==> src/rtl/add16_arb_pkg.sv <==
// add16_arb_pkg: shared types for add16_arbiter (flag fields exist only when ADD16_ARB_FLAGS_EN is defined)
package add16_arb_pkg;
    localparam int WORD_W   = 16;
    localparam int ID_MAX_W = 3;
    typedef logic [WORD_W-1:0] word_t;
    typedef enum logic {EMPTY, FULL} out_state_e;
    typedef struct packed {
        word_t               sum;
        logic [ID_MAX_W-1:0] id;
`ifdef ADD16_ARB_FLAGS_EN
        logic                cout;
        logic                ovf;
`endif
    } rsp_t;
endpackage

==> src/rtl/ADD16.sv <==
// ADD16: 16-bit ripple-carry adder; ports x, y, cin in, sum out (no carry-out port)
module ADD16 (
    input  logic [15:0] x,
    input  logic [15:0] y,
    input  logic        cin,
    output logic [15:0] sum
);
    logic carry;
    always_comb begin
        sum   = '0;
        carry = cin;
        for (int i = 0; i < 16; i++) begin
            sum[i] = x[i] ^ y[i] ^ carry;
            carry  = (x[i] & y[i]) | ((x[i] ^ y[i]) & carry);
        end
    end
endmodule

==> src/rtl/rr_arbiter.sv <==
// rr_arbiter: combinational round-robin pick; req/ptr/en in, one-hot gnt and binary gnt_idx out
module rr_arbiter
    import add16_arb_pkg::*;
#(
    parameter int N  = 4,
    parameter int IW = $clog2(N)
) (
    input  logic [N-1:0]  req,
    input  logic [IW-1:0] ptr,
    input  logic          en,
    output logic [N-1:0]  gnt,
    output logic [IW-1:0] gnt_idx
);
    logic [IW-1:0] idx;
    // Scan from farthest to nearest so the last hit is the first valid index at/after ptr.
    always_comb begin
        gnt     = '0;
        gnt_idx = '0;
        idx     = '0;
        for (int k = N - 1; k >= 0; k--) begin
            idx = IW'((int'(ptr) + k) % N);
            if (en && req[idx]) begin
                gnt     = N'(1) << idx;
                gnt_idx = idx;
            end
        end
    end
endmodule

==> src/rtl/add16_arbiter.sv <==
// add16_arbiter: round-robin sharing of one ADD16 among N_REQ requesters with a registered, tagged response
// Ports: clk, rst (sync, active-high); req_valid/req_ready/req_x/req_y per requester;
//        rsp_valid/rsp_ready/rsp_sum/rsp_id response stream; busy; rsp_cout/rsp_ovf when ADD16_ARB_FLAGS_EN is defined
module add16_arbiter
    import add16_arb_pkg::*;
#(
    parameter int N_REQ = 4,
    parameter int ID_W  = $clog2(N_REQ)
) (
    input  logic                      clk,
    input  logic                      rst,
    input  logic [N_REQ-1:0]          req_valid,
    output logic [N_REQ-1:0]          req_ready,
    input  logic [N_REQ*WORD_W-1:0]   req_x,
    input  logic [N_REQ*WORD_W-1:0]   req_y,
    output logic                      rsp_valid,
    input  logic                      rsp_ready,
    output logic [WORD_W-1:0]         rsp_sum,
    output logic [ID_W-1:0]           rsp_id,
`ifdef ADD16_ARB_FLAGS_EN
    output logic                      rsp_cout,
    output logic                      rsp_ovf,
`endif
    output logic                      busy
);
    out_state_e       state, state_d;
    rsp_t             rsp_q, rsp_new;
    logic [ID_W-1:0]  ptr, gnt_idx;
    logic [N_REQ-1:0] gnt;
    logic             can_accept, xfer;
    word_t            x_sel, y_sel, sum;

    always_ff @(posedge clk) begin
        if (rst) state <= EMPTY;
        else     state <= state_d;
    end

    always_comb state_d = (xfer || (state == FULL && !rsp_ready)) ? FULL : EMPTY;

    always_comb begin
        rsp_valid  = state == FULL;
        can_accept = !rsp_valid || rsp_ready;
        busy       = rsp_valid || |req_valid;
    end

    // Gating with rst keeps a request from being accepted in the reset cycle.
    rr_arbiter #(.N(N_REQ), .IW(ID_W)) u_arb (
        .req     (req_valid),
        .ptr     (ptr),
        .en      (can_accept && !rst),
        .gnt     (gnt),
        .gnt_idx (gnt_idx)
    );

    assign req_ready = gnt;
    assign xfer      = |gnt;
    assign x_sel     = req_x[WORD_W*gnt_idx +: WORD_W];
    assign y_sel     = req_y[WORD_W*gnt_idx +: WORD_W];

    ADD16 u_add (.x(x_sel), .y(y_sel), .cin(1'b0), .sum(sum));

    always_comb begin
        rsp_new     = '0;
        rsp_new.sum = sum;
        rsp_new.id  = ID_MAX_W'(gnt_idx);
`ifdef ADD16_ARB_FLAGS_EN
        // ADD16 has no carry-out, so rebuild it from the top bit of operands and sum.
        rsp_new.cout = (x_sel[15] & y_sel[15]) | ((x_sel[15] ^ y_sel[15]) & ~sum[15]);
        rsp_new.ovf  = (x_sel[15] == y_sel[15]) && (sum[15] != x_sel[15]);
`endif
    end

    always_ff @(posedge clk) begin
        if (rst) begin
            rsp_q <= '0;
            ptr   <= '0;
        end else if (xfer) begin
            rsp_q <= rsp_new;
            ptr   <= (gnt_idx == ID_W'(N_REQ - 1)) ? '0 : gnt_idx + 1'b1;
        end
    end

    assign rsp_sum = rsp_q.sum;
    assign rsp_id  = ID_W'(rsp_q.id);
`ifdef ADD16_ARB_FLAGS_EN
    assign rsp_cout = rsp_q.cout;
    assign rsp_ovf  = rsp_q.ovf;
`endif
endmodule

==> config.mk <==
export PLATFORM = ihp-sg13g2
export DESIGN_NAME = add16_arbiter
export DESIGN_NICKNAME = d
export VERILOG_FILES = /design/src/rtl/add16_arb_pkg.sv /design/src/rtl/ADD16.sv /design/src/rtl/rr_arbiter.sv /design/src/rtl/add16_arbiter.sv
export SDC_FILE = /design/constraint.sdc
export NUM_CORES = 1
export LEC_CHECK = 0
export BUFFER_PORTS_ARGS = -buffer_cell sg13g2_buf_2
export CAP_MARGIN = 20
export CORE_MARGIN = 17
export CORE_UTILIZATION = 45
export DETAILED_ROUTE_END_ITERATION = 6
export PLACE_DENSITY = 0.81
export RECOVER_POWER = 100
export SYNTH_ARGS = -nofsm -noshare
export SYNTH_HDL_FRONTEND = slang
export SYNTH_SLANG_ARGS = --single-unit
==> constraint.sdc <==
create_clock -name clk -period 3.3 [get_ports clk]
set_input_delay 0.33 -clock clk [delete_from_list [all_inputs] [get_ports clk]]
set_output_delay 0.33 -clock clk [all_outputs]
set_load 0.03 [all_outputs]
[Yosys cells after proc, flatten, opt, wreduce, memory -nomap -nowiden]
Index checks and enable logic that the tools add are counted.
Word-level totals
  flip-flop bits (word level): 21
  input bits: 135
  output and inout port bits: 24
  logic and storage cells: 125
Cells by class
  $add $sub $neg: 4
  order comparisons: 4
  equal/unequal tests: 1
  shift operators: 6
  muxes and demuxes: 18
  bitwise logic cells: 74
  reduce and logical (&&, ||, !) cells: 14
Operators by type and width (number)
  $shiftx 64x7->16: 2
  $xor 1x1->1: 31
  $and 1x1->1: 29
  $mux 4: 4
  $shl 1x2->4 const A: 4
  $or 1x1->1: 14
  $lt 2x3->1 const B: 4
  $mux 2: 5
  $bmux 1 s2: 4
  $reduce_or 4->1: 2
  $logic_and 1x1->1: 6
  $mux 1: 5
  $add 2x1->2 const B: 2
  $add 2x2->2 const B: 2
  $logic_not 1->1: 3
  $logic_or 1x1->1: 3
  $eq 2x2->1 const B: 1

[Longest topological paths before layout]
Gate-level depths: netlist of the first run.
  depth in word-level cells: 39
  gate-level depth with buffers: 17
  mapped depth without buffers: 12

[Hierarchy]
From an unflattened synthesis of the first run, not the netlist that was laid out.
Unflattened totals
  cell total of the unflattened synthesis: 310
  area total of the unflattened synthesis: 5014.9 µm²
By module, submodules not included
  add16_arbiter: times used 1, cells each 137, area each 3149.8 µm², sequential area each 1028.8 µm²
  ADD16: times used 1, cells each 127, area each 1337.1 µm², sequential area each 0.0 µm²
  rr_arbiter: times used 1, cells each 46, area each 528.0 µm², sequential area each 0.0 µm²

[Worst setup path before layout of the first run]
OpenSTA, ideal clock, no wires.
  kind: input to register
  start: input port req_valid[0]
  end: register rsp_q (netlist bit rsp_sum[9])
  library setup time: 0.127 ns
  arrival: 2.259 ns
  required time: 3.173 ns
  setup slack: 0.914 ns
  stages: 15
  buffers on the path: 4
  path through: buf_8 > nor2_2 > o21ai_1 > a221oi_1 > buf_8 > buf_16 > mux4_1 > a221oi_1 > buf_2 > a221oi_1 > or4_1 > a21o_1 > a221oi_1 > or4_1 > nand3_1
Between the ends
  cells in the longest elaborated chain, start to end: 26
  elaborated cells between the ends (all ways): 58
  those cells by class: shift (2); mux (16); bitwise (35); reduce/logical (5)
RTL lines
  start, declared: line add16_arbiter.sv:12  | input logic [N_REQ-1:0] req_valid,
  $bmux 1 s2: line rr_arbiter.sv:22  | if (en && req[idx]) begin
  $mux 1 (implied by the code): line rr_arbiter.sv:22
  $logic_and 1x1->1: line rr_arbiter.sv:22
  $mux 2 (4 in a row): line rr_arbiter.sv:22
  $shiftx 64x7->16 (on tied branches): line add16_arbiter.sv:57, add16_arbiter.sv:58
  $xor 1x1->1 / $and 1x1->1 (equally long branches): line ADD16.sv:14  | carry = (x[i] & y[i]) | ((x[i] ^ y[i]) & carry);
  $and 1x1->1: line ADD16.sv:14
  $or 1x1->1: line ADD16.sv:14
  [... 7 more ...]
  $or 1x1->1: line ADD16.sv:14
  $and 1x1->1: line ADD16.sv:14
  $or 1x1->1: line ADD16.sv:14
  $and 1x1->1: line ADD16.sv:14
  $or 1x1->1: line ADD16.sv:14
  $and 1x1->1: line ADD16.sv:14
  $or 1x1->1: line ADD16.sv:14
  $xor 1x1->1: line ADD16.sv:13  | sum[i] = x[i] ^ y[i] ^ carry;
  end signal, assigned: line add16_arbiter.sv:78  | rsp_q <= rsp_new;
  end, declared: line add16_arbiter.sv:27  | rsp_t rsp_q, rsp_new;
Several ways; a longest one is shown, not always the timed one. The select of a mux whose other input is x is not followed.
A chain may end at the register's enable or synchronous reset.

[Worst setup path in the final report of the first run]
  start: register ptr[0]
  end: register rsp_q (netlist bit rsp_sum[15])
Between the ends
  cells in the longest elaborated chain, start to end: 39
  elaborated cells between the ends (all ways): 89
  those cells by class: add/sub (3); shift (6); mux (16); bitwise (59); reduce/logical (5)
RTL lines
  start, declared: line add16_arbiter.sv:28  | logic [ID_W-1:0] ptr, gnt_idx;
  start signal, assigned: line add16_arbiter.sv:79  | ptr <= (gnt_idx == ID_W'(N_REQ - 1)) ? '0 : gnt_idx + 1'b1;
  $add 2x2->2: line rr_arbiter.sv:21  | idx = IW'((int'(ptr) + k) % N);
  $bmux 1 s2: line rr_arbiter.sv:22
  $mux 1 (implied by the code): line rr_arbiter.sv:22
  $logic_and 1x1->1: line rr_arbiter.sv:22
  $mux 2 (4 in a row): line rr_arbiter.sv:22
  $shiftx 64x7->16 (on tied branches): line add16_arbiter.sv:57, add16_arbiter.sv:58
  $xor 1x1->1 / $and 1x1->1 (equally long branches): line ADD16.sv:14
  $and 1x1->1: line ADD16.sv:14
  [... 20 more ...]
  $or 1x1->1: line ADD16.sv:14
  $and 1x1->1: line ADD16.sv:14
  $or 1x1->1: line ADD16.sv:14
  $and 1x1->1: line ADD16.sv:14
  $or 1x1->1: line ADD16.sv:14
  $and 1x1->1: line ADD16.sv:14
  $or 1x1->1: line ADD16.sv:14
  $xor 1x1->1: line ADD16.sv:13
Several ways; a longest one is shown, not always the timed one. The select of a mux whose other input is x is not followed.

==> metrics.md, run 1 <==
| Metric | Value |
|---|---|
| Post-synthesis share of cell area spent on and, or, nand and nor gates | 24.7% |
| Rows | 27 |
| Per-instance average area after synthesis | 15.1 sq um |
| Vias after detailed routing | 2,989 |
| Syn Inst Count | 332 |
| Average wire length per cell after detail routing | 26.0 microns |
| Grt Metal4 use | 0.143% |
| Tot GR Track Use | 9.31% |
| Aggregate routed wire length | 13,300 microns |
| Highest attainable clock frequency | 339 MHz |
| Maxcap violations | 0 |
| Final total negative setup slack | 0 ns |
| Outcome | finished, final reports clean |
| Worst slack on hold paths | 0.302 ns |
| Sequential fraction of the synthesis area | 20.5% |
| Most Crowded Layer GR | Metal2 |
| Maximum resistive drop on vdd | 3.27 mV |
| Critical path start-end classification | reg -> reg |
| Commonest non-fill, non-tap cell in the layout | buf_2 |
| Die width | 140 microns |
| Worst-path fanout max | 8 |
| Switching Fraction | 40.7% |
| Number of nets in the layout | 646 |
| Number of cells in the finished layout apart from fillers | 512 |
| Global placement routability congestion | 0.606 |
| Clk pwr share | 7.3% |
| Slew of the pin with the lowest slew margin | 0.421 ns |
| Pins over their fanout limit | 0 |
| Combinational share of power | 61.3% |
| Ports | 159 |
| Vias per std cell | 5.84 |
| Required time reported for the critical path endpoint | 3.38 ns |
| Sequential group share of total power | 31.3% |
| Routed Antenna Nets | 0 |
| Relative slew slack | 83.2% |
| Skew-Pair Late Insertion Delay | 0.20 ns |
| Count of endpoints failing setup in the final report | 0 |
| Share of the clock period used by the worst path | 89.4% |
| Main synth FF type | dfrbpq_1 |
| Yosys top cell area share | 23.6% |
| Clock tree from TritonCTS | built |
| Post-route total power | 1.66 mW |
| Fillers | 627 |
| Cell-internal power | 0.985 mW |
| Number of remaining DRC errors | 0 |
| Die area | 19,500 sq um |
| Number of setup buffers added after CTS | 0 |
| Die Y-Extent | 140 microns |
| Clock root buffer | buf_4 |
| Initial detailed-routing violation count | 249 |
| Period minus WS final | 2.95 ns |
| Number of instances in the placed design | 504 |
| Largest net degree at the start of global routing | 9 |
| Crit start category | register |
| Number of buffers added by the clock tree synthesis step | 5 |
| Number of register bits inferred by synthesis | 21 |
| Number of buffers on the longest clock path | 2 |
| Finished Cell Area | 6400 sq um |
| Grt total ovfl | 0 |
| Synthesized-area fraction occupied by xor and xnor cells | 7.53% |
| Hold violation total from the final report | 0 |
| Largest area contributor in the synthesized netlist | mux4_1 |
| Number of search-and-repair iterations in the first detailed-routing pass | 4 |
| Initial antenna violation count | 0 |
| Leading cell types in the layout, fill and taps excluded | buf_2 (141), buf_1 (39), nor2_1 (35) |
| Global routing Metal2 resource utilization | 25.0% |
| Dominant combinational cell family by area after synthesis | simple AND/OR/NAND/NOR gates |
| Hold/Removal Path Class | reg -> reg |
| Core outline area | 10,700 sq um |
| Post-synth design cell area | 5010 sq um |
| Unrepaired setup endpoints after global routing | no |
| Post-Place Cell Area | 6360 sq um |
| Switching power summed over all nets | 0.677 mW |
| Synthesized-area fraction occupied by ao, oa, aoi and oai cells | 13.0% |
| Worst Clk Skew | 0.00639 ns |
| Fin. max-slew vios | 0 |
| Setup crit end kind | register |
| Metal3 Usage GRT | 13.5% |
| Area growth from synthesis to layout | 27.7% |
| Count of inserted tapcells | 0 |
| H-Tree Depth | 2 |
| Gates resized, CTS repair | 0 |
| Most area-consuming cells after synthesis | mux4_1 (24%), dfrbpq_1 (21%), xnor2_1 (6.1%) |
| Critical Path AT | 3.03 ns |
| Post-CTS clock slew at the launch and capture registers of the worst setup and hold paths | 0.05 ns |
| Antenna cells | 0 |
| Multiplexer area fraction after synthesis | 24.3% |
| Detail Placement HPWL | 11,600 microns |
| Vias in the first global route | 3,094 |
| Warnings, synthesis | 1 |
| CTS Hold Buffers Added | 0 |
| I/O Buffers | 158 |
| Total power per unit cell area | 260 nW/um^2 |
| Fraction of final layout cells sized beyond drive strength 1 | 29.3% |
| First-pass GRT wire length | 20,500 microns |
| Initial standard-cell utilization of the core | 46.7% |
| Unique cell type count in the Yosys netlist | 36 |
| Num Clock Sinks | 21 |
| Static power due to leakage | 300 nW |
routing by layer:
| layer | up-vias | share of wire [%] | routed length [microns] |
|---|---|---|---|
| Metal1 | 1576 | - | - |
| Metal2 | 1318 | 55 | 7250 |
| Metal3 | 95 | 41 | 5500 |
| Metal4 | 0 | 4.1 | 548 |
| Metal5 | - | 0 | 0 |
stage by stage:
stage	setup slack, ns	util (%)
global route	0.0751	59.6
CTS	0.354	60.2
floorplan	0.914	-
finish	0.349	59.6
global placement	0.358	59.3
detailed placement	0.227	59.3
power by group through the flow:
stage | Clock, mW | Sequential, mW | Combinational, mW
finish | 0.122 | 0.521 | 1.02
floorplan | 0 | 0.606 | 0.721
global route | 0.138 | 0.531 | 1.12
CTS | 0.125 | 0.524 | 1.04
detailed placement | 0 | 0.529 | 1.04
global placement | 0 | 0.526 | 1.01
worst max-delay path: stages (launching register included):
cell and delay (ns):
dfrbpq_1 0.23, buf_1 0.14, nor2b_1 0.06, or2_1 0.11, a221oi_1 0.14, buf_2 0.21
buf_2 0.24, mux4_1 0.34, a221oi_1 0.37, a21oi_2 0.14, o21ai_1 0.21, a221oi_1 0.26
nor3_1 0.19, or3_1 0.13, nand3_1 0.07
flip-flops by register name, indices dropped and copies added, names as in the netlist:
name	flops
rsp_sum	16
rsp_valid	1
ptr	2
rsp_id	2
path summary, 6_finish.rpt:
path | from | end | slack [ns] | cells after the start
setup / recovery | ptr[0] | rsp_sum[15] | 0.35 | 14
hold / removal | rsp_sum[2] | rsp_sum[2] | 0.30 | 2
setup reg to reg | ptr[0] | rsp_sum[15] | 0.35 | 14
hold reg to reg | rsp_sum[2] | rsp_sum[2] | 0.30 | 2
cell type report:
cell class	instances	area (sq um)	share of cell area, %
clock inverters	3	16.3	0.255
tie cells	21	152	2.38
flip-flops and latches	21	1030	16.1
inverters	17	94.3	1.47
clock buffers	5	72.6	1.13
multi-input cells	265	3470	54.3
repair buffers	180	1560	24.4
cell families after synthesis:
kind of cell / Yosys count
simple gates: 141
compound gates: 65
buf+inv: 45
mux: 33
xor+xnor: 26
flops: 21
other cells: 1
synthesized netlist by cell type (2+ instances only):
master	number
nand2b_1	5
nand3_1	11
a221oi_1	9
a21oi_1	27
dfrbpq_1	21
nor2_1	34
a21o_1	2
and2_1	11
or3_1	5
mux2_1	2
mux4_1	31
nor2_2	2
o21ai_1	25
nor3_1	14
xor2_1	5
xnor2_1	21
buf_16	2
nor4_1	4
buf_2	3
inv_1	16
nand3b_1	3
buf_4	6
or4_1	3
or2_1	8
nand2_1	34
buf_1	13
buf_8	4
nor2b_1	3
Power figures use the tool's default switching activity.
==> inputs of run 2 (changes only) <==
--- a/config.mk
+++ b/config.mk
@@ -7,10 +7,12 @@
 export LEC_CHECK = 0
 export BUFFER_PORTS_ARGS = -buffer_cell sg13g2_buf_2
 export CAP_MARGIN = 20
+export CELL_PAD_IN_SITES_DETAIL_PLACEMENT = 0
+export CELL_PAD_IN_SITES_GLOBAL_PLACEMENT = 1
 export CORE_MARGIN = 17
-export CORE_UTILIZATION = 45
+export CORE_UTILIZATION = 37
 export DETAILED_ROUTE_END_ITERATION = 6
-export PLACE_DENSITY = 0.81
+export PLACE_DENSITY = 0.89
 export RECOVER_POWER = 100
 export SYNTH_ARGS = -nofsm -noshare
 export SYNTH_HDL_FRONTEND = slang
==> metrics.md, run 2 (synthesized netlist as in run 1, its figures left out) <==
| Metric | Value |
|---|---|
| Pins over their fanout limit | 0 (unchanged) |
| Required time reported for the critical path endpoint | 3.36 ns (-0.02 ns) |
| Num Clock Sinks | 21 (unchanged) |
| Critical Path AT | 3.03 ns (about the same) |
| Hold violation total from the final report | 0 (unchanged) |
| Gates resized, CTS repair | 0 (unchanged) |
| R2r startpoint | ptr[1] |
| Area growth from synthesis to layout | 28.7% |
| Worst-case hold path end point | rsp_sum[1] |
| Static power due to leakage | 448 nW (+49%) |
| Skew-Pair Late Insertion Delay | 0.19 ns (about the same) |
| Fin util | 49.1% (-10 points) |
| Initial antenna violation count | 0 (unchanged) |
| Rows | 30 (+11%) |
| Relative slew slack | 84.5% (+1.3 points) |
| Number of cells on the worst hold path | 2 (unchanged) |
| Worst Clk Skew | 0.00418 ns (-0.00221 ns) |
| Post-CTS clock slew at the launch and capture registers of the worst setup and hold paths | 0.04 ns (about the same) |
| Vias per std cell | 5.57 (-4.5%) |
| Hold/Removal Path Class | reg -> reg |
| Number of remaining DRC errors | 0 (unchanged) |
| Flip-flop count of the largest register, all copies and words added | 16 (unchanged) |
| Number of buffers on the longest clock path | 2 (unchanged) |
| Clock root buffer | buf_4 |
| Final total negative setup slack | 0 ns (unchanged) |
| Die width | 150 microns (+7.8%) |
| Maximum resistive drop on vdd | 3.42 mV (+4.7%) |
| Count of endpoints failing setup in the final report | 0 (unchanged) |
| Commonest non-fill, non-tap cell in the layout | buf_2 |
| Number of nets in the layout | 649 (+0.46%) |
| Fin. max-slew vios | 0 (unchanged) |
| Hold Crit Start | rsp_sum[1] |
| Vias after detailed routing | 2,871 (-3.9%) |
| Fraction of final layout cells sized beyond drive strength 1 | 29.3% (about the same) |
| Maxcap violations | 0 (unchanged) |
| Routed Antenna Nets | 0 (unchanged) |
| Crit start category | register |
| Antenna cells | 0 (unchanged) |
| Worst-path fanout max | 8 (unchanged) |
| Grt total ovfl | 0 (unchanged) |
| Highest attainable clock frequency | 337 MHz (-0.48%) |
| Number of search-and-repair iterations in the first detailed-routing pass | 4 (unchanged) |
| Die area | 22,600 sq um (+16%) |
| Tot GR Track Use | 7.65% (-1.7 points) |
| Setup crit end kind | register |
| Outcome | finished, final reports clean |
| Number of setup buffers added after CTS | 0 (unchanged) |
| Period minus WS final | 2.97 ns (+0.0143 ns) |
| Number of cells on the worst reg-to-reg path | 16 (+2) |
| Critical path start-end classification | reg -> reg |
| I/O Buffers | 158 (unchanged) |
| Leading cell types in the layout, fill and taps excluded | buf_2 (139), buf_1 (43), nand2_1 (34), nor2_1 (34), mux4_1 (31) |
| Ports | 159 (unchanged) |
| Total power per unit cell area | 258 nW/um^2 (-0.56%) |
| H-Tree Depth | 2 (unchanged) |
| Initial detailed-routing violation count | 137 (-45%) |
| Detail Placement HPWL | 11,500 microns (-0.81%) |
| Share of the clock period used by the worst path | 89.9% (+0.43 points) |
| Core outline area | 13,100 sq um (+22%) |
| Global placement routability congestion | 0.586 (-3.4%) |
| First-pass GRT wire length | 19,800 microns (-3.4%) |
| Slew of the pin with the lowest slew margin | 0.389 ns (-0.0314 ns) |
| Vias in the first global route | 3,134 (+1.3%) |
| End of the worst register-to-register path | rsp_sum[15] |
| Largest net degree at the start of global routing | 9 (unchanged) |
| Clock tree from TritonCTS | built |
| Die Y-Extent | 150 microns (+7.8%) |
| Aggregate routed wire length | 13,100 microns (-1.7%) |
| Flop-to-flop setup slack | 0.33 ns (about the same) |
| Initial standard-cell utilization of the core | 38.2% (-8.5 points) |
| CTS Hold Buffers Added | 0 (unchanged) |
| Average wire length per cell after detail routing | 25.4 microns (-2.3%) |
| Count of inserted tapcells | 0 (unchanged) |
| Number of buffers added by the clock tree synthesis step | 5 (unchanged) |
| Unrepaired setup endpoints after global routing | no |
==> run 2: routing by layer <==
| metal | vias to the layer above | GRT usage, % | wire length [microns] |
|---|---|---|---|
| Metal1 | 1584 | - | - |
| Metal2 | 1255 | 19.5 | 7390 |
| Metal4 | 0 | 0 | 102 |
| Metal5 | - | 0 | 0 |
| Metal3 | 32 | 12.0 | 5580 |
==> run 2: final cells by class <==
cell class	instances	area (sq um)
timing repair buffer	183	1600
clock buffer	5	72.6
fill	814	6670
multi-input combinational	265	3490
tie	21	152
clock inverter	3	16.3
sequential	21	1030
inverter	17	94.3
==> run 2: worst max path at each step <==
stage	start	end	slack, ns	cells after the start
floorplan	req_valid[0]	rsp_sum[9]	0.91	15
global placement	req_valid[0]	rsp_sum[14]	0.27	16
detailed placement	req_valid[0]	rsp_sum[15]	0.17	14
CTS	ptr[1]	rsp_sum[14]	0.27	17
global route	ptr[1]	rsp_sum[15]	0.02	16
finish	ptr[1]	rsp_sum[15]	0.33	16
==> run 2: where the power goes <==
group / internal (mW) / switching, mW
sequential: 0.488 / 0.0329
combinational: 0.447 / 0.581
clock: 0.0586 / 0.0591
==> run 2: worst max-delay path: stages, from the launching register on <==
cell	delay [ns]
dfrbpq_1	0.21
buf_1	0.16
buf_1	0.17
nand2b_1	0.10
a21oi_1	0.08
nor4_1	0.15
buf_2	0.18
buf_1	0.16
mux4_1	0.22
a221oi_1	0.38
a21oi_2	0.15
o21ai_1	0.22
a221oi_1	0.12
buf_2	0.13
nor3_1	0.17
or3_1	0.14
nand3_1	0.09
==> run 2: per-stage QoR <==
step / cell area (sq um) / power (mW) / hold slack, ns / setup WS, ns / cells
3_5_place_dp: 6380 / 1.57 / 0.288 / 0.171 / 505
6_report: 6450 / 1.67 / 0.294 / 0.335 / 515
2_1_floorplan: 5150 / 1.33 / 0.363 / 0.914 / 352
3_3_place_gp: 6380 / 1.55 / 0.282 / 0.272 / 505
5_1_grt: 6450 / 1.80 / 0.303 / 0.0237 / 515
4_1_cts: 6470 / 1.69 / 0.301 / 0.270 / 513
